$ cat src/rtl/intcode_pkg.sv
// intcode_pkg: shared state encoding and engine memory map for the noun/verb search.
// No ports; imported by intcode_nv_search and intcode_nv_counter.
package intcode_pkg;

  typedef enum logic [2:0] {
    IDLE,
    ENG_RST,
    POKE_N,
    POKE_V,
    RUN,
    CHECK,
    DONE
  } nv_state_t;

  localparam int unsigned ADDR_RESULT = 0;
  localparam int unsigned ADDR_NOUN   = 1;
  localparam int unsigned ADDR_VERB   = 2;

endpackage

$ cat src/rtl/intcode_nv_counter.sv
// intcode_nv_counter: noun/verb candidate counter, verb inner loop, noun outer loop.
// Ports: clk, reset (async low), clear, advance -> noun, verb, last (at NOUN_MAX,VERB_MAX).
module intcode_nv_counter
  import intcode_pkg::*;
#(
  parameter int unsigned NOUN_MAX = 99,
  parameter int unsigned VERB_MAX = 99,
  parameter int unsigned NW = $clog2(NOUN_MAX + 1),
  parameter int unsigned VW = $clog2(VERB_MAX + 1)
) (
  input  logic          clk,
  input  logic          reset,
  input  logic          clear,
  input  logic          advance,
  output logic [NW-1:0] noun,
  output logic [VW-1:0] verb,
  output logic          last
);

  logic verb_wrap;

  assign verb_wrap = (verb == VW'(VERB_MAX));
  assign last = verb_wrap && (noun == NW'(NOUN_MAX));

  always_ff @(posedge clk or negedge reset) begin
    if (!reset) begin
      noun <= '0;
      verb <= '0;
    end else if (clear) begin
      noun <= '0;
      verb <= '0;
    end else if (advance) begin
      if (verb_wrap) begin
        verb <= '0;
        noun <= noun + 1'b1;
      end else begin
        verb <= verb + 1'b1;
      end
    end
  end

endmodule

$ cat src/rtl/intcode_nv_search.sv
// intcode_nv_search: drives one intcode engine through an exhaustive noun/verb sweep.
// Ports: host side clk/reset(async low)/start/target -> busy/done/found/noun/verb/answer/
//   iterations/timeout_seen; engine side intc_reset/intc_write_program/intc_addr/
//   intc_wdata/intc_run_program <- intc_halt/intc_data.
// Optional: define INTCODE_SEARCH_TIMEOUT_EN to bound RUN to RUN_TIMEOUT cycles.
module intcode_nv_search
  import intcode_pkg::*;
#(
  parameter int unsigned DATA_W      = 64,
  parameter int unsigned NOUN_MAX    = 99,
  parameter int unsigned VERB_MAX    = 99,
  parameter int unsigned RUN_TIMEOUT = 100000
) (
  input  logic                          clk,
  input  logic                          reset,
  input  logic                          start,
  input  logic [DATA_W-1:0]             target,
  output logic                          busy,
  output logic                          done,
  output logic                          found,
  output logic [$clog2(NOUN_MAX+1)-1:0] noun,
  output logic [$clog2(VERB_MAX+1)-1:0] verb,
  output logic [15:0]                   answer,
  output logic [15:0]                   iterations,
  output logic                          timeout_seen,
  output logic                          intc_reset,
  output logic                          intc_write_program,
  output logic [DATA_W-1:0]             intc_addr,
  output logic [DATA_W-1:0]             intc_wdata,
  output logic                          intc_run_program,
  input  logic                          intc_halt,
  input  logic [DATA_W-1:0]             intc_data
);

  nv_state_t state, state_nx;
  logic      accept;
  logic      cnt_clr;
  logic      cnt_adv;
  logic      last;
  logic      hit;
  logic      run_to;
  logic      to_flag;

  intcode_nv_counter #(
    .NOUN_MAX(NOUN_MAX),
    .VERB_MAX(VERB_MAX)
  ) u_cnt (
    .clk    (clk),
    .reset  (reset),
    .clear  (cnt_clr),
    .advance(cnt_adv),
    .noun   (noun),
    .verb   (verb),
    .last   (last)
  );

  assign accept = start && (state == IDLE || state == DONE);

`ifdef INTCODE_SEARCH_TIMEOUT_EN
  localparam int unsigned TW = $clog2(RUN_TIMEOUT + 1);
  logic [TW-1:0] to_cnt;

  assign run_to = (state == RUN) && !intc_halt && (to_cnt == '0);

  // to_flag marks a candidate abandoned by the timeout so CHECK
  // treats it as a miss without looking at intc_data.
  always_ff @(posedge clk or negedge reset) begin
    if (!reset) begin
      to_cnt       <= '0;
      to_flag      <= 1'b0;
      timeout_seen <= 1'b0;
    end else begin
      if (state == POKE_V)
        to_cnt <= TW'(RUN_TIMEOUT - 1);
      else if (state == RUN && to_cnt != '0)
        to_cnt <= to_cnt - 1'b1;
      if (state == RUN)
        to_flag <= run_to;
      if (accept)
        timeout_seen <= 1'b0;
      else if (run_to)
        timeout_seen <= 1'b1;
    end
  end
`else
  assign run_to       = 1'b0;
  assign to_flag      = 1'b0;
  assign timeout_seen = 1'b0;
`endif

  assign hit = !to_flag && (intc_data == target);

  always_ff @(posedge clk or negedge reset) begin
    if (!reset) state <= IDLE;
    else        state <= state_nx;
  end

  always_comb begin
    state_nx = state;
    cnt_clr  = 1'b0;
    cnt_adv  = 1'b0;
    unique case (state)
      IDLE, DONE: begin
        if (start) begin
          state_nx = ENG_RST;
          cnt_clr  = 1'b1;
        end
      end
      ENG_RST: state_nx = POKE_N;
      POKE_N:  state_nx = POKE_V;
      POKE_V:  state_nx = RUN;
      RUN: begin
        if (intc_halt || run_to) state_nx = CHECK;
      end
      CHECK: begin
        if (hit || last) begin
          state_nx = DONE;
        end else begin
          state_nx = ENG_RST;
          cnt_adv  = 1'b1;
        end
      end
      default: state_nx = IDLE;
    endcase
  end

  // Outputs are registered off the next state so each strobe lines up
  // with the state it belongs to.
  always_ff @(posedge clk or negedge reset) begin
    if (!reset) begin
      busy               <= 1'b0;
      done               <= 1'b0;
      found              <= 1'b0;
      answer             <= '0;
      iterations         <= '0;
      intc_reset         <= 1'b1;
      intc_write_program <= 1'b0;
      intc_addr          <= '0;
      intc_wdata         <= '0;
      intc_run_program   <= 1'b0;
    end else begin
      busy               <= !(state_nx inside {IDLE, DONE});
      intc_reset         <= (state_nx == ENG_RST);
      intc_write_program <= (state_nx == POKE_N) || (state_nx == POKE_V);
      intc_run_program   <= (state_nx == RUN);
      intc_addr          <= '0;
      intc_wdata         <= '0;
      if (state_nx == POKE_N) begin
        intc_addr  <= DATA_W'(ADDR_NOUN);
        intc_wdata <= DATA_W'(noun);
      end else if (state_nx == POKE_V) begin
        intc_addr  <= DATA_W'(ADDR_VERB);
        intc_wdata <= DATA_W'(verb);
      end
      if (accept) begin
        done       <= 1'b0;
        found      <= 1'b0;
        answer     <= '0;
        iterations <= '0;
      end else if (state == CHECK) begin
        iterations <= iterations + 16'd1;
        if (hit) begin
          found  <= 1'b1;
          answer <= 16'(noun) * 16'd100 + 16'(verb);
        end
        if (hit || last) done <= 1'b1;
      end
    end
  end

endmodule

$ cat config.mk
export PLATFORM = ihp-sg13g2
export DESIGN_NAME = intcode_nv_search
export DESIGN_NICKNAME = d
export VERILOG_FILES = /design/src/rtl/intcode_pkg.sv /design/src/rtl/intcode_nv_counter.sv /design/src/rtl/intcode_nv_search.sv
export SDC_FILE = /design/constraint.sdc
export NUM_CORES = 1
export LEC_CHECK = 0
export ABC_CLOCK_PERIOD_IN_PS = 1610
export CAP_MARGIN = 30
export CORE_ASPECT_RATIO = 1.4
export CORE_MARGIN = 22
export CORE_UTILIZATION = 35
export CTS_CLUSTER_DIAMETER = 40
export DETAILED_ROUTE_END_ITERATION = 10
export DONT_BUFFER_PORTS = 1
export MAX_ROUTING_LAYER = Metal4
export PLACE_DENSITY = 0.52
export SKIP_LAST_GASP = 1
export SLEW_MARGIN = 20
export SYNTH_ARGS = -nofsm -noshare
export SYNTH_HDL_FRONTEND = slang
export SYNTH_SLANG_ARGS = --single-unit
$ cat constraint.sdc
create_clock -name clk -period 1.61 [get_ports clk]
set_input_delay 0.322 -clock clk [delete_from_list [all_inputs] [get_ports clk]]
set_output_delay 0.322 -clock clk [all_outputs]
set_load 0.02 [all_outputs]
==> reports/results.ini, run 1 <==
[outcome]
status=finished with violations
violations=max-fanout violations, negative setup slack

[yosys]
ys_types=37
synth_xor_area_share_pct=18.8
ys_warn_count=1
synth_seq_area_share_pct=34.1
synth-simple-area-share_pct=19.9
synth.cell_area_um2=8900
synth_ff_type=dfrbpq_1
yosysTopAreaCell=dfrbpq_1
synth_top_area_share_pct=34.1
synth_mux_area_share_pct=0.612
synth_comb_area_leader=simple AND/OR/NAND/NOR gates
netlist_instances=638
synth_area_leaders=dfrbpq_1, xor2_1, buf_1, xnor2_1, nand2_1
synth-compound-area-share_pct=8.86
synth_seq_cells=62
synth_area_per_cell_um2=14.0

[drt]
routed_via_density=5.41
final_antenna_net_count=0
drcViolationCount=0
drt_wl_total_um=24900
dr.pass1.iters=4
wl_metal2_um=12000
dr_total_vias=4304
drtIter0Drc=192
wl_metal3_um=11700
metal4_length_um=1190
wl_per_cell_um=31.3

[clocking]
cts_hold_buf=0
cts.sinks=62
cts_made_buffers=17
worstSkewPairLatency_ns=0.29
cts_root_buf=buf_8
cts_tree=built
clk_pin_slew_worst_paths_ns=0.03
cts_max_level=4
clock_path_buffers=2

[timing]
clock_skew_ns=0.0106
holdWs_ns=0.135
rsz0062_at_grt=true
fin_ws_ns=-0.0799
slew_headroom_pct=84.1
finalSetupViolCount=5
fmax_mhz=592
worst_pin_slew_ns=0.398
hold_viol=0
fin_crit_sh_pct=105
drv_slew=0
drv_fanout=1
period_needed_ns=1.69

[placement]
port_buffers=0
hpwlAfterDp_um=20900
place_ws_ns=-0.173
place_inst=730
gp_congestion=0.950

[global_routing]
grt_max_degree=63
grt-ovfl-total=0
first_global_vias=4619
grt.total_usage_pct=11.1
antenna_found_initial=0
grt_pass1_wl_um=35800

[hold_path]
hold_class=primary input to asynchronous set/reset pin

[critical_path]
critical_path_arrival_ns=1.86
end_kind=flop
r2r_setup_slack_ns=-0.08
r2r-end=answer[12]$_DFFE_PN0P_
path_class=flop to flop
r2r_cells=12
cp_max_fo=6
cp-start-kind=flop
r2r_start=u_cnt.noun[3]$_DFFE_PN0P_
worstPathRequired_ns=1.78

[pwr]
vdd_drop_max_uv=16000
power_density_nw_per_um2=496
leakagePower_nw=945

[die]
rows=49
die_w_um=179
core_um2=24900
chipHeight_um=233
die_area_um2=41600
io_pins=313
tapCellCount=0
initial_core_util_pct=35.8

[finish]
drive_above_1_share_pct=9.92
area_growth_pct=20.0
nets=928
insertedDiodeCount=0
stdcell_count=796
n_fill_cell=1515

[job]
drv_cap=0

## cell families (layout without fill, tap and decap cells)
family / count (synthesis) / count (layout)
and+or+nand+nor: 196 / 196
other: 1 / 122
muxes: 3 / 3
DFF: 62 / 62
AOI/OAI and AO/OA: 76 / 76
buffers and inverters: 185 / 222
xor gates and xnor gates: 115 / 115
## power breakdown
group / total (mW) / internal (mW) / switching, mW
registers: 2.44 / 2.33 / 0.111
clock network: 2.04 / 1.49 / 0.554
logic: 0.819 / 0.258 / 0.561
total: 5.30 / 4.07 / 1.23
## final cells by class
type	count	area (µm²)	area share, %
multi-input combinational	390	4370	41.0
sequential	62	3050	28.5
timing repair buffer	177	1460	13.7
tie	122	885	8.29
clock buffer	17	749	7.02
inverter	26	151	1.41
clock inverter	2	10.9	0.102
## how the worst max path moves through the flow
stage / from / endpoint / depth (start not counted)
6_report: u_cnt.noun[3]$_DFFE_PN0P_ / answer[12]$_DFFE_PN0P_ / 12
4_1_cts: u_cnt.noun[3]$_DFFE_PN0P_ / answer[11]$_DFFE_PN0P_ / 12
3_3_place_gp: u_cnt.noun[3]$_DFFE_PN0P_ / answer[12]$_DFFE_PN0P_ / 12
2_1_floorplan: u_cnt.noun[2]$_DFFE_PN0P_ / answer[12]$_DFFE_PN0P_ / 11
3_5_place_dp: intc_data[48] / u_cnt.verb[6]$_DFFE_PN0P_ / 11
5_1_grt: u_cnt.noun[3]$_DFFE_PN0P_ / answer[12]$_DFFE_PN0P_ / 12
## metrics by stage
step	power, mW	setup TNS [ns]	cell area (µm²)	utilization (%)
after floorplan	3.11	0	9800	-
after global placement	3.24	-2.60	9410	37.8
after detailed placement	3.26	-3.45	9410	37.8
after CTS	5.33	-0.0594	10500	42.2
after global routing	5.51	-0.965	10700	42.9
final	5.30	-0.158	10700	42.9
## sequential cells by signal (all words and copies together), names as in the netlist
register,cells
intc_run_program,1
found,1
iterations,16
state,3
answer,14
intc_write_program,1
intc_wdata,7
u_cnt.verb,7
done,1
u_cnt.noun,7
busy,1
intc_addr,2
intc_reset,1
## synthesized netlist by cell type, drive strengths merged (14+ instances only)
| cell | number |
|---|---|
| o21ai | 20 |
| dfrbpq | 62 |
| nor2 | 47 |
| xnor2 | 27 |
| buf | 159 |
| nand2 | 47 |
| xor2 | 88 |
| a22oi | 22 |
| nor4 | 26 |
| a21oi | 21 |
| nand3 | 18 |
| inv | 26 |
| and2 | 14 |
## cell usage in the layout, fill, tap and decap left out, types with 2 or more instances in the layout
cell / count
nor2b_2: 2
and4_1: 2
nand3_1: 18
mux2_1: 3
a21oi_1: 18
nor2_2: 4
dfrbpq_2: 5
and2_1: 12
a21oi_2: 3
o21ai_1: 20
nor4_2: 9
buf_1: 146
or2_1: 4
a22oi_1: 22
nor2b_1: 8
buf_8: 9
nor4_1: 17
inv_1: 25
xnor2_1: 27
nor2_1: 43
dfrbpq_1: 57
nand2b_1: 4
and2_2: 2
xor2_1: 88
a21o_1: 6
nor3_1: 7
nand3b_1: 2
buf_16: 16
buf_2: 22
nand4_1: 10
tielo: 122
nand2_1: 46
inv_2: 2
a221oi_1: 7
## per-layer routing
layer   up-vias  part of all wire (%)  global-route usage (%)
Metal1     2230                     -                       -
Metal2     1942                    48                    19.2
Metal3      132                    47                    13.0
Metal4        0                   4.8                   0.452
Metal5        -                     0                       -
## what timing repair did
| item | CTS | global route |
|---|---|---|
| setup buffers | 39 | 17 |
| pin swaps | 14 | 35 |
| gates resized for setup | 15 | 17 |
| setup endpoints to repair | 5 | 13 |
## critical path: stages, from the launching register on
cell and delay, ns:
dfrbpq_2 0.22, buf_1 0.09, nand2b_1 0.09, a21oi_2 0.07, a221oi_1 0.17, buf_2 0.13
nand3_1 0.10, buf_2 0.12, a221oi_1 0.13, a221oi_1 0.13, nor4_2 0.19, a22oi_1 0.10
nand2_1 0.04
Note: power is estimated with default switching activity, not from simulation.
==> inputs of run 2 (changes only) <==
==> constraint.sdc (replaced) <==
create_clock -name clk -period 1.61 [get_ports clk]
set_input_delay 0.2415 -clock clk [delete_from_list [all_inputs] [get_ports clk]]
set_output_delay 0.2415 -clock clk [all_outputs]
set_load 0.02 [all_outputs]
==> reports/results.ini, run 2 (synthesis results as in run 1) <==
[critical_path]
end_kind=flop
path_buf_inv=2  ; -1
path_common_cell=a22oi_1
cp-start-kind=flop
path_class=flop to flop
critical_path_arrival_ns=1.83  ; -0.03 ns
worstPathRequired_ns=1.78  ; about the same
crit_slowest_cell=a221oi_1
r2r_setup_slack_ns=-0.05  ; +0.03 ns
path_cells=buf_2, nor2b_1, a22oi_1, a22oi_1, nand3_1, a221oi_1, buf_1, nor4_2, xnor2_1, mux2_1
crit_cells=10  ; -2
startpoint=u_cnt.noun[3]$_DFFE_PN0P_
r2r-end=answer[11]$_DFFE_PN0P_
crit_family=compound AO/OA/AOI/OAI gates
max_stage_delay_ns=0.27  ; +0.05 ns
r2r_cells=10  ; -2
crit_path_end=answer[11]$_DFFE_PN0P_
r2r_start=u_cnt.noun[3]$_DFFE_PN0P_
cp_max_fo=6  ; unchanged

[timing]
finalSetupViolCount=4  ; -1
clock_skew_ns=0.0119  ; +0.00133 ns
fin_ws_ns=-0.0499  ; +0.0300 ns
fmax_mhz=602  ; +1.8%
drv_fanout=1  ; unchanged
worst_pin_slew_ns=0.269  ; -0.130 ns
hold_viol=0  ; unchanged
slew_headroom_pct=89.3  ; +5.2 points
period_needed_ns=1.66  ; -0.0300 ns
fin_crit_sh_pct=103  ; -1.9 points
rsz0062_at_grt=true
drv_slew=0  ; unchanged
holdWs_ns=0.0540  ; -0.0812 ns

[pwr]
power_density_nw_per_um2=507  ; +2.1%
leakagePower_nw=958  ; +1.3%
vdd_drop_max_uv=8530  ; -47%

[drt]
drcViolationCount=0  ; unchanged
routed_via_density=5.41  ; about the same
drtIter0Drc=207  ; +7.8%
final_antenna_net_count=0  ; unchanged
dr_total_vias=4169  ; -3.1%
wl_per_cell_um=30.8  ; -1.5%
drt_wl_total_um=23800  ; -4.6%
dr.pass1.iters=4  ; unchanged

[finish]
insertedDiodeCount=0  ; unchanged
reg.largest.list=iterations (16), answer (14)
drive_above_1_share_pct=10.8  ; +0.84 points
layout_common_cells=tielo, buf_1, xor2_1, dfrbpq_1
multiInputGateArea_um2=4370  ; about the same
regMostFlops=iterations
nets=903  ; -2.7%
final_common_cell=tielo
seq_area_um2=3050  ; about the same
area_growth_pct=18.3
n_fill_cell=1514  ; -0.066%
largest_register_ffs=16  ; unchanged

[clocking]
worstSkewPairLatency_ns=0.30  ; about the same
cts.sinks=62  ; unchanged
clk_pin_slew_worst_paths_ns=0.03  ; about the same
clock_path_buffers=2  ; unchanged
cts_tree=built
cts_made_buffers=17  ; unchanged
cts_max_level=4  ; unchanged
cts_root_buf=buf_8

[global_routing]
grt_pass1_wl_um=34600  ; -3.4%
first_global_vias=4411  ; -4.5%
grt.total_usage_pct=10.7  ; -0.38 points
antenna_found_initial=0  ; unchanged
grt-ovfl-total=0  ; unchanged
grt_max_degree=63  ; unchanged

[placement]
gp_congestion=0.932  ; -1.9%
hpwlAfterDp_um=20600  ; -1.3%
place_ws_ns=-0.224  ; -0.0511 ns
port_buffers=0  ; unchanged

[die]
chipHeight_um=233  ; unchanged
tapCellCount=0  ; unchanged
die_area_um2=41600  ; unchanged
initial_core_util_pct=35.8  ; unchanged
die_w_um=179  ; unchanged
rows=49  ; unchanged
io_pins=313  ; unchanged
core_um2=24900  ; unchanged

[outcome]
violations=max-fanout violations, negative setup slack
status=finished with violations

[job]
drv_cap=0  ; unchanged

[hold_path]
hold_class=primary input to asynchronous set/reset pin

==> run 2: worst min-delay path by stage <==
stage                          startpoint                     to  slack, ns  cells after the start
finish                              reset  answer[6]$_DFFE_PN0P_       0.05                      0
global route                        reset  answer[6]$_DFFE_PN0P_       0.06                      0
CTS                                 reset  answer[4]$_DFFE_PN0P_       0.06                      0
detailed placement  answer[0]$_DFFE_PN0P_  answer[0]$_DFFE_PN0P_       0.36                      2
global placement    answer[1]$_DFFE_PN0P_  answer[1]$_DFFE_PN0P_       0.36                      2
floorplan               found$_DFFE_PN0P_      found$_DFFE_PN0P_       0.33                      2
==> run 2: layout make-up <==
type / instances / area share [%]
Sequential cell: 62 / 29.0
Multi-Input combinational cell: 390 / 41.5
Clock buffer: 17 / 7.12
Inverter: 26 / 1.53
Clock inverter: 2 / 0.103
Timing Repair Buffer: 152 / 12.4
Tie cell: 122 / 8.41
==> run 2: power by group <==
| group | switching (mW) | internal [mW] | total [mW] |
|---|---|---|---|
| Combinational | 0.567 | 0.295 | 0.861 |
| Clock | 0.550 | 1.49 | 2.04 |
| Sequential | 0.111 | 2.33 | 2.44 |
==> run 2: stage by stage <==
stage	instances	TNS, ns	total power [mW]	util, %	cell area, µm²
finish	771	-0.110	5.34	42.3	10500
global placement	733	-2.53	3.27	38.0	9460
CTS	759	-0.0515	5.36	41.6	10400
detailed placement	733	-4.22	3.29	38.0	9460
global route	771	-0.767	5.55	42.3	10500
floorplan	759	0	3.11	-	9790
==> run 2: metal layers <==
| layer | vias to the layer above | wire length (µm) | track usage, % |
|---|---|---|---|
| Metal5 | - | 0 | - |
| Metal4 | 0 | 625 | 0.0970 |
| Metal3 | 94 | 11500 | 12.9 |
| Metal2 | 1900 | 11600 | 18.5 |
| Metal1 | 2175 | - | - |
==> run 2: repair_timing <==
action                                  in CTS  in global routing
hold buffers                                 0                  0
resized for setup                           16                 18
pin swaps                                   12                 18
cloned                                       0                  0
setup buffers                                8                 12
endpoints found under the setup margin       5                 21
==> inputs of run 3 (changes only) <==
--- a/config.mk
+++ b/config.mk
@@ -10,6 +10,7 @@
 export CORE_ASPECT_RATIO = 1.4
 export CORE_MARGIN = 22
 export CORE_UTILIZATION = 35
+export CTS_BUF_LIST = sg13g2_buf_4
 export CTS_CLUSTER_DIAMETER = 40
 export DETAILED_ROUTE_END_ITERATION = 10
 export DONT_BUFFER_PORTS = 1
==> reports/results.ini, run 3 (synthesis results as in run 1) <==
[outcome]
status=finished with violations
violations=max-fanout violations, negative setup slack

[global_routing]
antenna_found_initial=0  ; unchanged
grt_max_degree=63  ; unchanged
grt_pass1_wl_um=34700  ; +0.54%
grt-ovfl-total=0  ; unchanged
first_global_vias=4465  ; +1.2%
grt.total_usage_pct=10.8  ; +0.086 points

[critical_path]
cp_max_fo=6  ; unchanged
path_class=flop to flop
crit_slowest_cell=dfrbpq_2
path_cells=buf_2, nor2b_2, a221oi_1, a22oi_1, nand3_1, buf_1, a221oi_1, buf_2, nor4_2, buf_1, a21oi_2, a22oi_1, nand2_1
critical_path_arrival_ns=1.84  ; about the same
crit_family=compound AO/OA/AOI/OAI gates
end_kind=flop
path_buf_inv=4  ; +2
max_stage_delay_ns=0.23  ; -0.04 ns
cp-start-kind=flop
worstPathRequired_ns=1.78  ; about the same

[finish]
reg.largest.list=iterations (16), answer (14)
area_growth_pct=13.7
largest_register_ffs=16  ; unchanged
nets=913  ; +1.1%
insertedDiodeCount=0  ; unchanged
fin_util_pct=40.7  ; -1.6 points
stdcell_count=781  ; +1.3%
layout_common_cells=buf_1, tielo, xor2_1, dfrbpq_1, nand2_1
finalInstanceArea_um2=10100  ; -3.9%
drive_above_1_share_pct=11.4  ; +0.63 points
final_common_cell=buf_1
regMostFlops=iterations

[clocking]
cts_made_buffers=17  ; unchanged
cts_tree=built
worstSkewPairLatency_ns=0.29  ; about the same
clock_path_buffers=2  ; unchanged
cts.sinks=62  ; unchanged
cts_max_level=4  ; unchanged
cts_root_buf=buf_4
clk_pin_slew_worst_paths_ns=0.04  ; about the same

[die]
tapCellCount=0  ; unchanged
rows=49  ; unchanged
chipHeight_um=233  ; unchanged
io_pins=313  ; unchanged
initial_core_util_pct=35.8  ; unchanged
core_um2=24900  ; unchanged
die_w_um=179  ; unchanged
die_area_um2=41600  ; unchanged

[pwr]
power_density_nw_per_um2=399  ; -21%
swShare_pct=25.6  ; +2.6 points
power_frac_comb_pct=21.2  ; +5.1 points
internal-power_mw=3.00  ; -27%
leakagePower_nw=964  ; +0.66%
clkPwrFrac_pct=18.5  ; -20 points
power.total_mw=4.03  ; -24%
switchingPower_mw=1.03  ; -16%
seqPwrFrac_pct=60.3  ; +15 points
vdd_drop_max_uv=7110  ; -17%

[drt]
drtIter0Drc=237  ; +14%
final_antenna_net_count=0  ; unchanged
dr_total_vias=4219  ; +1.2%
drcViolationCount=0  ; unchanged
dr.pass1.iters=4  ; unchanged
drt_wl_total_um=24000  ; +0.84%
routed_via_density=5.40  ; about the same
wl_per_cell_um=30.7  ; -0.45%

[timing]
fin_crit_sh_pct=104  ; +0.98 points
hold_viol=0  ; unchanged
finalSetupViolCount=1  ; -3
clock_skew_ns=0.00606  ; -0.00585 ns
drv_fanout=1  ; unchanged
worst_pin_slew_ns=0.266  ; -0.00247 ns
fmax_mhz=597  ; -0.94%
fin_ws_ns=-0.0657  ; -0.0158 ns
period_needed_ns=1.68  ; +0.0158 ns
holdWs_ns=0.0570  ; +0.00300 ns
drv_slew=0  ; unchanged
rsz0062_at_grt=true
slew_headroom_pct=89.4  ; +0.099 points

[placement]
placed_area_um2=9460  ; unchanged
place_inst=733  ; unchanged
gp_congestion=0.932  ; unchanged
port_buffers=0  ; unchanged
hpwlAfterDp_um=20600  ; unchanged

[hold_path]
hold_class=primary input to asynchronous set/reset pin

[job]
drv_cap=0  ; unchanged

## run 3: repair_timing
| item | 4_1_cts | 5_1_grt |
|---|---|---|
| endpoints found under the hold margin | 0 | 0 |
| setup buffers | 21 | 14 |
| resized for setup | 14 | 27 |
| endpoints found under the setup margin | 5 | 21 |
| gates cloned | 0 | 0 |
| pin swaps | 15 | 35 |
| hold buffers | 0 | 0 |
## run 3: per-layer routing
metal | track usage (%) | up-vias | wire [µm] | part of all wire, %
Metal5 | - | - | 0 | 0
Metal4 | 0.0970 | 0 | 566 | 2.4
Metal3 | 13.1 | 106 | 11600 | 49
Metal2 | 18.5 | 1918 | 11800 | 49
Metal1 | - | 2195 | - | -
## run 3: final timing paths
path,start,endpoint,slack (ns),cells past startpoint
min,reset,u_cnt.noun[6]$_DFFE_PN0P_,0.06,0
max,u_cnt.noun[3]$_DFFE_PN0P_,answer[12]$_DFFE_PN0P_,-0.07,13
min reg2reg,found$_DFFE_PN0P_,found$_DFFE_PN0P_,0.36,2
min in group clk,intc_halt,state[0]$_DFF_PN0_,0.10,2
max reg2reg,u_cnt.noun[3]$_DFFE_PN0P_,answer[12]$_DFFE_PN0P_,-0.07,13
max in group asynchronous,reset,done$_DFFE_PN0P_,1.50,0
## run 3: area by class of cell
| cell class | instances | area [µm²] |
|---|---|---|
| Multi-Input combinational cell | 390 | 4390 |
| Clock inverter | 2 | 10.9 |
| Tie cell | 122 | 885 |
| Timing Repair Buffer | 162 | 1380 |
| Sequential cell | 62 | 3050 |
| Fill cell | 1559 | 14800 |
| Inverter | 26 | 161 |
| Clock buffer | 17 | 247 |
## run 3: stage by stage
| step | worst slack [ns] | TNS (ns) |
|---|---|---|
| after floorplan | 0.00354 | 0 |
| after global placement | -0.154 | -2.53 |
| after detailed placement | -0.224 | -4.22 |
| after CTS | -0.0441 | -0.0909 |
| after global routing | -0.202 | -0.707 |
| final | -0.0657 | -0.0657 |
## run 3: power groups by stage
stage / combinational, mW / clock [mW] / sequential (mW)
floorplan: 0.644 / 0 / 2.46
global placement: 0.818 / 0 / 2.45
detailed placement: 0.835 / 0 / 2.46
CTS: 0.836 / 0.782 / 2.43
global route: 0.948 / 0.839 / 2.44
finish: 0.856 / 0.746 / 2.43
